===== src/rtl/led_panel_rx.sv =====
`default_nettype none
// ============================================================================
//  Module      : led_panel_rx
//  Description : Receiver for a serial LED panel drive bus. It synchronises
//                the panel control/data lines, rebuilds each shifted row into
//                a 64-column display buffer with random-access readout, and
//                tracks the scanned row index, with column-count error
//                detection.
//  Revision    : 1.0 - initial release
// ============================================================================
module led_panel_rx #(
    parameter int COLS = 64
) (
    input  logic       clk,
    input  logic       reset,
    input  logic       red_in,
    input  logic       green_in,
    input  logic       blue_in,
    input  logic       sclk_in,
    input  logic       latch_in,
    input  logic       blank_in,
    input  logic       aclk_in,
    input  logic       arst_in,
    input  logic [2:0] rowmax_in,
    input  logic [5:0] rd_col,
    input  logic       clr_err,
    output logic [2:0] rd_rgb,
    output logic [5:0] row_out,
    output logic       lit,
    output logic       line_stb,
    output logic       frame_stb,
    output logic [7:0] last_cols,
    output logic       col_err
);

    // Bit positions of the panel lines inside the synchroniser vectors
    localparam int c_I_RED   = 0;
    localparam int c_I_GRN   = 1;
    localparam int c_I_BLU   = 2;
    localparam int c_I_SCLK  = 3;
    localparam int c_I_LATCH = 4;
    localparam int c_I_BLANK = 5;
    localparam int c_I_ACLK  = 6;
    localparam int c_I_ARST  = 7;

    // Idle bus levels: arst=1, aclk=0, blank=1, latch=1, sclk=0, rgb=0
    localparam logic [7:0] c_SYNC_IDLE = 8'b1011_0000;
    localparam logic [7:0] c_COLS      = 8'(COLS);
    localparam logic [7:0] c_CNT_MAX   = 8'hFF;

    localparam logic [0:0] c_ST_IDLE = 1'b0;
    localparam logic [0:0] c_ST_SCAN = 1'b1;

    logic [7:0]      w_async;
    logic [7:0]      r_sync1;
    logic [7:0]      r_sync2;
    logic [7:0]      r_hist;

    logic            w_sclk_rise;
    logic            w_latch_fall;
    logic            w_aclk_rise;
    logic            w_arst_rise;
    logic            w_arst_lvl;

    logic [COLS-1:0] r_sreg_r;
    logic [COLS-1:0] r_sreg_g;
    logic [COLS-1:0] r_sreg_b;
    logic [COLS-1:0] r_disp_r;
    logic [COLS-1:0] r_disp_g;
    logic [COLS-1:0] r_disp_b;
    logic [COLS-1:0] w_shift_r;
    logic [COLS-1:0] w_shift_g;
    logic [COLS-1:0] w_shift_b;

    logic [7:0]      r_col_cnt;
    logic [7:0]      w_cnt_next;

    logic [0:0]      r_state;
    logic [0:0]      w_state_next;
    logic [5:0]      w_row_max;
    logic            w_row_clr;
    logic            w_row_step;
    logic            w_row_wrap;
    logic            w_frame;

    assign w_async = {arst_in, aclk_in, blank_in, latch_in,
                      sclk_in, blue_in, green_in, red_in};

    // Two-flop synchroniser plus a history stage for edge detection
    always_ff @(posedge clk or negedge reset) begin
        if (!reset) begin
            r_sync1 <= c_SYNC_IDLE;
            r_sync2 <= c_SYNC_IDLE;
            r_hist  <= c_SYNC_IDLE;
        end else begin
            r_sync1 <= w_async;
            r_sync2 <= r_sync1;
            r_hist  <= r_sync2;
        end
    end

    assign w_sclk_rise  =  r_sync2[c_I_SCLK]  & ~r_hist[c_I_SCLK];
    assign w_latch_fall = ~r_sync2[c_I_LATCH] &  r_hist[c_I_LATCH];
    assign w_aclk_rise  =  r_sync2[c_I_ACLK]  & ~r_hist[c_I_ACLK];
    assign w_arst_rise  =  r_sync2[c_I_ARST]  & ~r_hist[c_I_ARST];
    assign w_arst_lvl   =  r_sync2[c_I_ARST];

    // Blank acts on the synchronised level directly, no edge delay
    assign lit = ~r_sync2[c_I_BLANK];

    // Post-shift register images; a latch in the same cycle captures these
    assign w_shift_r = {r_sync2[c_I_RED], r_sreg_r[COLS-1:1]};
    assign w_shift_g = {r_sync2[c_I_GRN], r_sreg_g[COLS-1:1]};
    assign w_shift_b = {r_sync2[c_I_BLU], r_sreg_b[COLS-1:1]};

    // Saturating column count including a shift landing this cycle
    always_comb begin
        w_cnt_next = r_col_cnt;
        if (w_sclk_rise && (r_col_cnt != c_CNT_MAX)) begin
            w_cnt_next = r_col_cnt + 8'd1;
        end
    end

    // Shift registers, display buffer, column count and latch strobe
    always_ff @(posedge clk or negedge reset) begin
        if (!reset) begin
            r_sreg_r  <= '0;
            r_sreg_g  <= '0;
            r_sreg_b  <= '0;
            r_disp_r  <= '0;
            r_disp_g  <= '0;
            r_disp_b  <= '0;
            r_col_cnt <= '0;
            last_cols <= '0;
            line_stb  <= 1'b0;
        end else begin
            line_stb <= w_latch_fall;
            if (w_sclk_rise) begin
                r_sreg_r <= w_shift_r;
                r_sreg_g <= w_shift_g;
                r_sreg_b <= w_shift_b;
            end
            if (w_latch_fall) begin
                r_disp_r  <= w_sclk_rise ? w_shift_r : r_sreg_r;
                r_disp_g  <= w_sclk_rise ? w_shift_g : r_sreg_g;
                r_disp_b  <= w_sclk_rise ? w_shift_b : r_sreg_b;
                last_cols <= w_cnt_next;
                r_col_cnt <= '0;
            end else begin
                r_col_cnt <= w_cnt_next;
            end
        end
    end

    // Sticky column error; a new error outranks a simultaneous clear
    always_ff @(posedge clk or negedge reset) begin
        if (!reset) begin
            col_err <= 1'b0;
        end else if (w_latch_fall && (w_cnt_next != c_COLS)) begin
            col_err <= 1'b1;
        end else if (clr_err) begin
            col_err <= 1'b0;
        end
    end

    // Registered readout; a same-cycle latch is seen on the following read
    always_ff @(posedge clk or negedge reset) begin
        if (!reset) begin
            rd_rgb <= '0;
        end else begin
            rd_rgb <= {r_disp_r[rd_col], r_disp_g[rd_col], r_disp_b[rd_col]};
        end
    end

    // Row FSM state register
    always_ff @(posedge clk or negedge reset) begin
        if (!reset) begin
            r_state <= c_ST_IDLE;
        end else begin
            r_state <= w_state_next;
        end
    end

    // Row FSM next state: arst level holds IDLE, its release enters SCAN
    always_comb begin
        w_state_next = r_state;
        if (w_arst_lvl) begin
            w_state_next = c_ST_IDLE;
        end else if (r_state == c_ST_IDLE) begin
            w_state_next = c_ST_SCAN;
        end
    end

    assign w_row_max = {rowmax_in, 3'b111};

    // Row FSM outputs: clear, step and wrap decisions (arst dominates aclk)
    always_comb begin
        w_row_clr  = w_arst_lvl;
        w_row_step = (r_state == c_ST_SCAN) && w_aclk_rise && !w_arst_lvl;
        w_row_wrap = w_row_step && (row_out == w_row_max);
        w_frame    = w_arst_rise || w_row_wrap;
    end

    // Row index and frame strobe registers
    always_ff @(posedge clk or negedge reset) begin
        if (!reset) begin
            row_out   <= '0;
            frame_stb <= 1'b0;
        end else begin
            frame_stb <= w_frame;
            if (w_row_clr || w_row_wrap) begin
                row_out <= '0;
            end else if (w_row_step) begin
                row_out <= row_out + 6'd1;
            end
        end
    end

endmodule
`default_nettype wire


===== config.mk =====
export PLATFORM = asap7
export DESIGN_NAME = led_panel_rx
export DESIGN_NICKNAME = d
export VERILOG_FILES = /design/src/rtl/led_panel_rx.sv
export SDC_FILE = /design/constraint.sdc
export NUM_CORES = 1
export LEC_CHECK = 0
export BUFFER_PORTS_ARGS = -buffer_cell BUFx2_ASAP7_75t_R
export CORE_AREA = 2 2 24.6 24.8
export CORNER = TC
export CTS_CLUSTER_DIAMETER = 50
export DETAILED_ROUTE_END_ITERATION = 10
export DIE_AREA = 0 0 26.6 26.8
export GPL_ROUTABILITY_DRIVEN = 0
export GPL_TIMING_DRIVEN = 0
export PLACE_DENSITY = 0.86
export SYNTH_ARGS = -nofsm -noshare
export SYNTH_HDL_FRONTEND = slang
export SYNTH_SLANG_ARGS = --single-unit
export TNS_END_PERCENT = 30

===== constraint.sdc =====
# times in ps, capacitances in fF
create_clock -name clk -period 280 [get_ports clk]
set_clock_uncertainty 5 [all_clocks]
set_input_delay 14 -clock clk [delete_from_list [all_inputs] [get_ports clk]]
set_output_delay 14 -clock clk [all_outputs]
set_load 3 [all_outputs]

After elaboration in Yosys (flattened, before gate mapping)
Index checks and enable logic that the tools add are counted.
{ "totals": {"ff_bits": 437, "input_bits": 20, "elab_cells": 58} }
{ "op_classes": {"mux": 16, "eq_ne": 3, "add_sub_neg": 2, "magnitude_cmp": 1, "n_bitwise": 9, "reduce_logical": 10} }
{ "op_table": {"columns": ["op", "n"], "rows": [
  ["$mux W64", 3],
  ["$bmux W1 S6", 3],
  ["$mux W8", 2],
  ["$mux W6", 2],
  ["$add A8 B1 Y8 const B", 1],
  ["$ne A8 B7 Y1 const B", 1],
  ["$ne A8 B8 Y1 const B", 1],
  ["$lt A6 B7 Y1 const B", 1],
  ["$add A6 B1 Y6 const B", 1],
  ["$eq A6 B6 Y1", 1],
  ["$mux W1", 6],
  ["$logic_and A1 B1 Y1", 5],
  ["$not A1 Y1", 5],
  ["$and A1 B1 Y1", 4],
  ["$reduce_bool A2 Y1", 2],
  ["$logic_or A1 B1 Y1", 2],
  ["$logic_not A1 Y1", 1]
]} }

Longest topological paths before layout
Gate-level depths: netlist of run 1.
{ "depth": {"ltp_word": 7, "ltp_mapped": 8, "ltp_nobuf": 6} }

Worst setup path before layout of run 1
No wires, ideal clock.
{ "synth_path": {"path_type": "reg-to-reg", "start": "reg r_col_cnt[2]", "end": "reg last_cols[7]", "path_buffers": 0, "arrival_time_ps": 266.2, "required_time_ps": 256.1, "path_stages_with_launch": 7, "setup_time_ps": 18.9, "period_less_slack_ps": 290.0, "setup_slack_ps": -10.0, "path_cell_list": "DFFASRHQNx1 OR2x2 OR4x1 OR3x1 OA21x2 NAND2x1 OA21x2"} }
{ "synth_via": {"elab_chain_len": 3, "elab_cells_between_ends": 4, "cone_classes": "1 x add/sub; 1 x eq/ne; 1 x mux; 1 x reduce/logical"} }
{ "synth_rtl": {"columns": ["item", "line_no", "source"], "rows": [
  ["from (decl)", "75", "logic [7:0] r_col_cnt;"],
  ["from (signal assigned)", "150", "r_col_cnt <= w_cnt_next;"],
  ["branches (longest 2 deep; another with $add A8 B1 Y8)", null, null],
  ["$mux W8 (*)", "119", "if (w_sclk_rise && (r_col_cnt != c_CNT_MAX)) begin"],
  ["to (signal assigned)", "147", "last_cols <= w_cnt_next;"],
  ["to (decl)", "32", "output logic [7:0] last_cols,"]
]} }
Mark *: on every way between the ends.
A chain may end at the register's enable or synchronous reset.

Final worst setup path of run 1
{ "layout_path": {"start": "reg r_col_cnt[3]", "end": "reg last_cols[7]"} }
The elaborated chain is that of the path after synthesis.

==> results of run 1 <==
-- timing repair --
item,in CTS,in global routing
pin swaps,0,4
gates resized for setup,19,7
hold endpoints to repair,278,38
endpoints found under the setup margin,364,139
setup buffers,5,9
hold buffers,62,3
-- flip-flops by register name (all words and copies together), names as in the netlist --
name,cells
line_stb,1
r_sync1,8
row_out,6
r_sreg_b,64
r_sync2,8
r_sreg_g,64
r_disp_b,64
r_state,1
col_err,1
rd_rgb,3
r_col_cnt,8
last_cols,8
r_disp_g,64
r_hist,4
r_disp_r,64
r_sreg_r,64
frame_stb,1
-- final cells by class --
type                            count  area (sq um)
Fill cell                        2276           172
Tie cell                          433          18.9
Clock inverter                      9         0.831
Sequential cell                   433           164
Tap cell                          166          4.84
Inverter                          143          6.28
Buffer                            139          11.1
Timing Repair Buffer              120          10.9
Clock buffer                       31          8.35
Multi-Input combinational cell   1109           107
-- power breakdown --
part           total [uW]  internal, uW  switching, uW
registers            2340          2100            241
clock network        1270           642            628
logic                 997           464            532
-- critical path, stage by stage (launching register included) --
cell         delay (ps)
DFFASRHQNx1          62
OR2x2                32
OR4x1                49
OR3x2                46
OA21x2               30
NAND2x1              11
OA21x2               25
-- path summary, 6_finish.rpt --
kind | end | slack [ps] | depth (start not counted)
worst max-delay path | last_cols[7]$_DFFE_PN0P_ | 0.04 | 6
worst min-delay path | rd_rgb[0]$_DFF_PN0_ | 3 | 5
worst max register to register | last_cols[7]$_DFFE_PN0P_ | 0.04 | 6
worst min register to register | r_sync2[3]$_DFF_PN0_ | 38 | 1
max in group asynchronous | r_sync2[4]$_DFF_PN1_ | 7 | 9
min in group asynchronous | r_state$_DFF_PN0_ | 7 | 7
-- cells in the mapped netlist, types with 4 or more instances --
master / number
OA211x2: 83
AND2x2: 113
NAND2x1: 96
BUFx3: 8
OR5x1: 13
DFFASRHQNx1: 433
OR3x1: 11
AND3x1: 198
AOI21x1: 199
OA21x2: 18
OR4x1: 13
NOR2x1: 115
OR2x2: 4
AO21x1: 228
BUFx2: 126
BUFx6f: 4
INVx1: 142
-- metrics by stage --
stage,setup slack [ps],setup TNS [ps]
after floorplan,-5.51,-5.51
after global placement,-825,-218764
after detailed placement,-34.0,-5501
after CTS,-2.11,-2.11
after global routing,-5.25,-14.2
final,0.0389,0
-- cell families (layout without fill, tap and decap cells) --
| kind of cell | Yosys count | in the layout | share of synthesized area |
|---|---|---|---|
| compound gates | 536 | 536 | 0.193 |
| xor+xnor | 6 | 6 | 0.00334 |
| buf+inv | 283 | 442 | 0.0594 |
| flops | 433 | 433 | 0.569 |
| other cells | 1 | 433 | 0.000152 |
| simple gates | 567 | 567 | 0.175 |
-- layer usage --
layer | routed length [microns] | track usage | vias up | share of wire
M1 | - | - | 6837 | -
M2 | 1880 | 0.232 | 10900 | 0.31
M3 | 3230 | 0.218 | 1625 | 0.53
M4 | 856 | 0.0239 | 119 | 0.14
M5 | 160 | 0.0175 | 2 | 0.026
M6 | 0 | 0 | 0 | 0
M7 | 0 | 0 | - | 0
==> results by group, run 1 <==
CTS
  – Worst-Skew Late Latency: ~96 ps
  – Clock transition at the registers of the reported paths: around 22 ps
  – Num CTS Buffers: 23
  – H-tree levels: 1
  – CTS Buffer Depth: 3
  – Root buf cell: BUFx8
  – Clock sinks: between 400 and 500
  – CTS tree: done

Timing
  – Slew headroom: 0.268
  – Peak Freq: roughly 3600 MHz
  – Worst Max-Slew Pin Slew: about 230 ps
  – Tcrit/Tclk final: 1.00
  – Post-route minimum period: around 280 ps
  – Fin. Hold Viols: 0
  – Setup-failing EPs final: 0
  – Worst hold slack: roughly 2.7 ps
  – Slew Limit Fails: 0
  – Unrepaired setup endpoints after global routing: true

Synth
  – Synth Register Bits: 433
  – Area share of the largest cell type after synthesis: 0.569
  – Dominant cells by area after synthesis: DFFASRHQNx1 57%, AOI21x1 8.1%, AO21x1 6.9%, AND3x1 6.0%, NOR2x1 3.5%
  – Synth cell types: 32
  – Asr flop ratio synth: 1.00
  – Synthesized area per cell: 0.158 sq um
  – Ys Warns: 1
  – Yosys top cell by area: DFFASRHQNx1
  – Primary FF master, synth: DFFASRHQNx1
  – Post-Syn Area: 288 sq um
  – Sequential-to-total area share from yosys stat: 0.569
  – Post-Synthesis Cells: 1826

Worst hold path
  – HP Class: primary input to register
  – Hold path start: rd_col[5]

Place
  – HPWL Detailed: roughly 4300 microns
  – Port Buffer Count: 37
  – Area after DPL: around 320 sq um
  – Placed Instances: approximately 2.5k

Floorplan
  – # IOs: 41
  – Die area: between 700 and 800 sq um
  – Die Y-Extent: approximately 27 microns
  – Core area: 505 sq um
  – DIE WIDTH: 26.6 microns
  – Initial Utilization: 0.571
  – FP Rows: between 80 and 90

Critical path
  – Crit path DAT: 348 ps
  – CP max FO: 4
  – CP Class: register to register
  – Worst setup SP type: register
  – CP endpoint kind: register
  – Crit path from: r_col_cnt[3]$_DFF_PN0_
  – Req. time, crit path: between 300 and 400 ps
  – Reg-to-reg critical path startpoint: r_col_cnt[3]$_DFF_PN0_

GRT
  – Global route overflow: 0
  – Global-route wire length before repair: about 9500 microns
  – Largest net degree at the start of global routing: 88
  – Gr usage total: 0.101
  – Vias in the first global route: 17.6k

Cells and area
  – Post-route design area: about 330 sq um
  – Share of cells above drive strength 1: 0.221
  – Synth-to-layout area growth: 15.3%
  – Fin cells: 2583
  – Layout Nets: 2422
  – Final core occ: 0.659
  – Most frequent cells in the layout: 433 x DFFASRHQNx1, 433 x TIEHIx1, 228 x AO21x1
  – ANT cells: 0

Power and ir drop
  – PD cells: about 14000 mW/mm^2
  – Leak Pwr: about 0.22 uW
  – VDD IR max: ~0.0074 V
  – Pwr Total: 4610 uW

Detailed routing
  – TritonRoute pass-1 iters: 4
  – WL/cell: about 2.4 microns
  – DR DRC count: 0
  – Routed vias/inst: approximately 7.5
  – Total wire length: 6130 microns
  – Initial DRC Count: 558
  – Via count: ~20k
  – Antenna Nets Post-Route: 0

Job
  – Max-cap check violation count: 0

Status
  – Status: complete, no violations
No activity file was read; power rests on OpenSTA's default activity.
==> run 2: changes to the inputs <==
CORE_AREA = 2 2 29 29.2   (was 2 2 24.6 24.8)
DIE_AREA = 0 0 31 31.2   (was 0 0 26.6 26.8)
PLACE_DENSITY = 0.67   (was 0.86)
SLEW_MARGIN = 20   (was default)
==> run 2 against run 1 <==
- the run now ends with setup timing unresolved
- flip-flop and latch count unchanged
- global-route usage down 2.3 points
- die area up 36%
- first-iteration DRC count down 0.54%
- register-to-register slack worse by 4 ps
- critical path depth up 5
- design area up 1.1%
- hold slack better by 2.0 ps
==> results by group, run 2 (same netlist as run 1, synthesis figures left out) <==
Status
  – Status: complete, but fails checks (was complete, no violations)
  – Failing checks: setup timing

Timing
  – Unrepaired setup endpoints after global routing: true (unchanged)
  – Slew Limit Fails: 0 (unchanged)
  – Tcrit/Tclk final: 1.11 (was 1.00)
  – Fin. Hold Viols: 0 (unchanged)
  – Peak Freq: 3230 MHz (was 3570 MHz)
  – Slew headroom: 0.539 (was 0.268)
  – Worst Max-Slew Pin Slew: 147 ps (was 234 ps)
  – Setup-failing EPs final: 54 (was 0)
  – Fin worst setup slack: -29.9 ps (was 0.0389 ps)
  – Post-route minimum period: 310 ps (was 280 ps)

GRT
  – Global-route wire length before repair: 9760 microns (was 9470 microns)
  – Largest net degree at the start of global routing: 80 (was 88)
  – Vias in the first global route: 17.3k (was 17.6k)
  – Gr usage total: 0.0776 (was 0.101)
  – Global route overflow: 0 (unchanged)

Cells and area
  – Layout Nets: 2426 (was 2422)
  – Register area: 164 sq um (unchanged)
  – Final core occ: 0.462 (was 0.659)
  – Synth-to-layout area growth: 16.6% (was 15.3%)
  – Multi-input logic area: 107 sq um (about the same)
  – ANT cells: 0 (unchanged)
  – Post-route design area: 336 sq um (was 332 sq um)
  – Most frequent cells in the layout: 433 x DFFASRHQNx1, 433 x TIEHIx1, 228 x AO21x1 (unchanged)
  – Share of cells above drive strength 1: 0.222 (was 0.221)
  – Fill cells: 3565 (was 2276)

Place
  – Port Buffer Count: 37 (unchanged)
  – Area after DPL: 320 sq um (was 317 sq um)
  – HPWL Detailed: 4420 microns (was 4260 microns)

Floorplan
  – FP Rows: 100 (was 83)
  – Die Y-Extent: 31.2 microns (was 26.8 microns)
  – DIE WIDTH: 31 microns (was 26.6 microns)
  – # IOs: 41 (unchanged)
  – Initial Utilization: 0.396 (was 0.571)
  – Core area: 728 sq um (was 505 sq um)
  – Die area: 967 sq um (was 713 sq um)

Detailed routing
  – WL/cell: 2.41 microns (was 2.37 microns)
  – DR DRC count: 0 (unchanged)
  – Initial DRC Count: 555 (was 558)
  – Total wire length: 6430 microns (was 6130 microns)
  – Antenna Nets Post-Route: 0 (unchanged)
  – TritonRoute pass-1 iters: 4 (unchanged)
  – Routed vias/inst: 7.28 (was 7.55)
  – Via count: 19.5k (about the same)

Critical path
  – Req. time, crit path: 351 ps (was 348 ps)
  – Crit path DAT: 381 ps (was 348 ps)
  – CP Class: primary input to async pin (was register to register)
  – Worst setup SP type: primary input (was register)
  – CP endpoint kind: async pin (was register)
  – CP max FO: 66 (was 4)

CTS
  – Clock sinks: 433 (unchanged)
  – Root buf cell: BUFx8 (unchanged)
  – Clock transition at the registers of the reported paths: 17 ps (was 22 ps)
  – CTS Buffer Depth: 3 (unchanged)
  – Num CTS Buffers: 24 (was 23)
  – H-tree levels: 1 (unchanged)
  – CTS tree: done (unchanged)
  – Worst-Skew Late Latency: 99 ps (was 96 ps)

Power and ir drop
  – Leak Pwr: 0.219 uW (was 0.218 uW)
  – Pwr Total: 4670 uW (was 4610 uW)
  – PD cells: 13900 mW/mm^2 (about the same)
  – VDD IR max: 0.00576 V (was 0.00738 V)

Job
  – Max-cap check violation count: 0 (unchanged)

Worst hold path
  – HP Class: primary input to register (unchanged)
## run 2: cell types whose count changed in the layout (fill, tap and decap cells not counted), sizes merged
cell / before / now
INV: 152 / 148
BUF: 290 / 300
## run 2: critical path, stage by stage
cell	delay (ps)
BUFx2	14
BUFx2	17
BUFx2	16
BUFx2	16
BUFx2	16
BUFx2	16
BUFx2	17
BUFx8	25
BUFx24	29
BUFx24	48
BUFx24	49
## run 2: repair_timing
item | CTS | global route
setup endpoints to repair | 363 | 260
hold buffers | 64 | 7
hold endpoints to repair | 135 | 34
gates resized for setup | 18 | 24
cloned | 0 | 0
setup buffers | 5 | 5
pin swaps | 4 | 3
## run 2: through the flow
step           setup TNS, ps  setup slack, ps  hold slack, ps  std cells
3_3_place_gp         -234799             -860            14.5       2546
6_report                -355            -29.9            4.67       2674
2_1_floorplan          -5.51            -5.51           -17.7       2258
5_1_grt                -92.3            -15.1            3.37       2674
4_1_cts                -30.7            -9.00           0.959       2663
3_5_place_dp           -6497            -33.4            14.5       2552
## run 2: power by group
| part | internal (uW) | total, uW | switching, uW |
|---|---|---|---|
| Combinational | 468 | 996 | 528 |
| Clock | 697 | 1330 | 633 |
| Sequential | 2100 | 2340 | 239 |
| Total | 3270 | 4670 | 1400 |
## run 2: area by class of cell
| cell class | instances | area share |
|---|---|---|
| Multi-Input combinational cell | 1109 | 0.318 |
| Clock inverter | 5 | 0.00134 |
| Timing Repair Buffer | 123 | 0.0339 |
| Buffer | 139 | 0.0339 |
| Inverter | 143 | 0.0187 |
| Clock buffer | 38 | 0.0277 |
| Tie cell | 433 | 0.0563 |
| Sequential cell | 433 | 0.488 |
| Tap cell | 251 | 0.0218 |
## run 2: worst paths after layout
| path | from | to | slack [ps] | cells after the start |
|---|---|---|---|---|
| setup reg to reg | r_col_cnt[3]$_DFF_PN0_ | last_cols[6]$_DFFE_PN0P_ | -3 | 7 |
| setup / recovery | reset | r_hist[7]$_DFF_PN1_ | -30 | 11 |
| hold reg to reg | r_sync1[2]$_DFF_PN0_ | r_sync2[2]$_DFF_PN0_ | 37 | 1 |
| max in group clk | r_col_cnt[3]$_DFF_PN0_ | last_cols[6]$_DFFE_PN0P_ | -3 | 7 |
| hold / removal | rd_col[5] | rd_rgb[2]$_DFF_PN0_ | 5 | 5 |
| min in group asynchronous | reset | r_sync2[5]$_DFF_PN1_ | 18 | 8 |
## run 2: per-layer routing
layer	GRT usage	wire length (microns)
M2	0.191	2350
M3	0.163	3280
M4	0.0123	667
M5	0.0117	135
M6	0	0
M7	0	0
==> run 3: changes to the inputs <==
CORE_AREA = 2 2 27.5 27.7   (was 2 2 29 29.2)
DIE_AREA = 0 0 29.5 29.7   (was 0 0 31 31.2)
PLACE_DENSITY = 0.72   (was 0.67)
==> run 3 against run 2 <==
- the run still ends with setup timing unresolved
- maximum frequency rose by 11%
- flip-flop and latch count stayed put
- die area is 9.4% lower
- critical path depth is 5 lower
- cell count shrank 0.79%
- combinational power is essentially flat
- first-iteration DRC count is 12% higher
- clock power about the same
- sequential power about the same
- wire length decreased by 1.2%
- largest power group unchanged
==> results by group, run 3 (same netlist as run 1, synthesis figures left out) <==
Worst hold path
  – HP Class: primary input to async pin (was primary input to register)

Critical path
  – Slowest cell on crit path: DFFASRHQNx1 (was BUFx24)
  – CP top delay family: simple AND/OR/NAND/NOR gates (was buffers and inverters)
  – Worst setup SP type: register (was primary input)
  – Cell mode on critical path: OA21x2 (was BUFx2)
  – Reg-to-reg critical path startpoint: r_col_cnt[1]$_DFF_PN0_ (was r_col_cnt[3]$_DFF_PN0_)
  – Crit-path cells: OR2x2, OR4x1, OR3x2, OA21x2, NAND2x1, OA21x2 (was BUFx2, BUFx2, BUFx2, BUFx2, BUFx2, BUFx2, BUFx2, BUFx8, BUFx24, BUFx24, BUFx24)
  – CP endpoint kind: register (was async pin)
  – Req. time, crit path: 351 ps (about the same)
  – Worst r2r dst: last_cols[7]$_DFFE_PN0P_ (was last_cols[6]$_DFFE_PN0P_)
  – Slowest stage delay, CP: 64 ps (was 49 ps)
  – Reg2reg setup slack: -0.2 ps (was -3 ps)
  – CP Class: register to register (was primary input to async pin)
  – CP max FO: 4 (was 66)
  – Crit path from: r_col_cnt[1]$_DFF_PN0_ (was reset)
  – Worst r2r path cells: 6 (was 7)
  – WP buf/inv: 0 (was 11)
  – Crit path DAT: 351 ps (was 381 ps)

Place
  – Port Buffer Count: 37 (unchanged)
  – Pre-CTS setup slack: -33.1 ps (was -33.4 ps)
  – HPWL Detailed: 4340 microns (was 4420 microns)
  – Area after DPL: 319 sq um (was 320 sq um)

Timing
  – Worst Max-Slew Pin Slew: 320 ps (was 147 ps)
  – Unrepaired setup endpoints after global routing: true (unchanged)
  – Slew Limit Fails: 0 (unchanged)
  – Slew headroom: 0.000804 (was 0.539)
  – Peak Freq: 3570 MHz (was 3230 MHz)
  – Fin. Hold Viols: 0 (unchanged)
  – Tcrit/Tclk final: 1.00 (was 1.11)
  – Fin worst setup slack: -0.248 ps (was -29.9 ps)
  – Post-route minimum period: 280 ps (was 310 ps)
  – Setup-failing EPs final: 2 (was 54)

Status
  – Status: complete, but fails checks (unchanged)
  – Failing checks: setup timing (unchanged)

Floorplan
  – Core area: 646 sq um (was 728 sq um)
  – DIE WIDTH: 29.5 microns (was 31 microns)
  – Initial Utilization: 0.447 (was 0.396)
  – # IOs: 41 (unchanged)
  – Die area: 876 sq um (was 967 sq um)
  – FP Rows: 94 (was 100)
  – Die Y-Extent: 29.7 microns (was 31.2 microns)

CTS
  – Clock sinks: 433 (unchanged)
  – Num CTS Buffers: 24 (unchanged)
  – Root buf cell: BUFx8 (unchanged)
  – CTS Buffer Depth: 3 (unchanged)
  – Worst-Skew Late Latency: 96 ps (was 99 ps)
  – Clock transition at the registers of the reported paths: 17 ps (about the same)
  – H-tree levels: 1 (unchanged)
  – CTS tree: done (unchanged)

Cells and area
  – Synth-to-layout area growth: 16.2% (was 16.6%)
  – Multi-input logic area: 107 sq um (about the same)
  – ANT cells: 0 (unchanged)
  – Share of cells above drive strength 1: 0.221 (was 0.222)
  – Final core occ: 0.519 (was 0.462)
  – Fill cells: 3157 (was 3565)
  – Post-route design area: 335 sq um (was 336 sq um)
  – Register area: 164 sq um (unchanged)
  – Most frequent cells in the layout: 433 x DFFASRHQNx1, 433 x TIEHIx1, 228 x AO21x1 (unchanged)
  – Layout Nets: 2420 (was 2426)

Detailed routing
  – WL/cell: 2.40 microns (was 2.41 microns)
  – TritonRoute pass-1 iters: 4 (unchanged)
  – M3 wire length: 3270 microns (was 3280 microns)
  – M4 routed WL: 769 microns (was 667 microns)
  – Routed vias/inst: 7.30 (was 7.28)
  – Antenna Nets Post-Route: 0 (unchanged)
  – WL M2: 2190 microns (was 2350 microns)
  – Via count: 19.4k (was 19.5k)
  – Initial DRC Count: 624 (was 555)
  – Total wire length: 6360 microns (was 6430 microns)
  – DR DRC count: 0 (unchanged)

GRT
  – Global route overflow: 0 (unchanged)
  – Largest net degree at the start of global routing: 82 (was 80)
  – Gr usage total: 0.0847 (was 0.0776)
  – Global Route M2 Usage: 0.202 (was 0.191)
  – M4 GRT Util: 0.0198 (was 0.0123)
  – GR peak layer: M2 (unchanged)
  – Vias in the first global route: 17.4k (was 17.3k)
  – GR Util M3: 0.180 (was 0.163)
  – Global-route wire length before repair: 9720 microns (was 9760 microns)

Power and ir drop
  – PD cells: 13800 mW/mm^2 (was 13900 mW/mm^2)
  – Pwr Total: 4640 uW (was 4670 uW)
  – VDD IR max: 0.00597 V (was 0.00576 V)
  – Leak Pwr: 0.218 uW (was 0.219 uW)

Job
  – Max-cap check violation count: 0 (unchanged)
[run 3: changes by cell type in the layout (fill, tap and decap cells not counted), sizes merged]
cell | previous run | this run
BUF | 300 | 290
INV | 148 | 151
CKINVDC | 0 | 1
[run 3: routing by layer]
| metal | part of all wire | up-vias |
|---|---|---|
| M1 | - | 6835 |
| M2 | 0.34 | 11100 |
| M3 | 0.51 | 1327 |
| M4 | 0.12 | 81 |
| M5 | 0.018 | 6 |
| M6 | 0.0022 | 0 |
| M7 | 0 | - |
[run 3: cell type report]
type                       count  area share
sequential                   433       0.490
timing repair buffer         117      0.0325
tap                          236      0.0205
clock inverter                 9     0.00291
multi-input combinational   1109       0.320
buffer                       139      0.0335
inverter                     143      0.0188
tie                          433      0.0565
clock buffer                  34      0.0261
[run 3: per-stage QoR]
step | setup TNS [ps] | hold slack, ps | std cells
after global routing | -12.7 | 3.02 | 2653
after floorplan | -5.51 | -17.7 | 2258
final | -0.366 | 6.93 | 2653
after CTS | -3.60 | 1.82 | 2647
after global placement | -225983 | 14.4 | 2531
after detailed placement | -6464 | 14.5 | 2536
[run 3: tightest hold or removal path, cell delays in order]
cell and delay [ps]:
BUFx2 13, BUFx2 15, BUFx2 16, BUFx8 20, BUFx2 25, BUFx24 31
[run 3: worst max-delay path by stage]
| stage | end | cells past startpoint | slack, ps |
|---|---|---|---|
| global placement | r_sync1[4]$_DFF_PN1_ | 1 | -829 |
| detailed placement | r_disp_b[48]$_DFFE_PN0P_ | 6 | -33 |
| CTS | last_cols[7]$_DFFE_PN0P_ | 6 | -4 |
| floorplan | last_cols[7]$_DFFE_PN0P_ | 6 | -6 |
| global route | last_cols[7]$_DFFE_PN0P_ | 6 | -5 |
| finish | last_cols[7]$_DFFE_PN0P_ | 6 | -0.2 |
[run 3: report_power, final]
group	leakage [uW]	internal (uW)	switching (uW)
Combinational	0.123	465	530
Sequential	0.0805	2100	240
Clock	0.0144	663	638
[run 3: timing repair]
item / CTS / global route
setup buffers: 6 / 5
pin swaps: 0 / 2
cloned: 0 / 2
endpoints found under the setup margin: 367 / 155
hold buffers: 63 / 0
endpoints found under the hold margin: 252 / 0
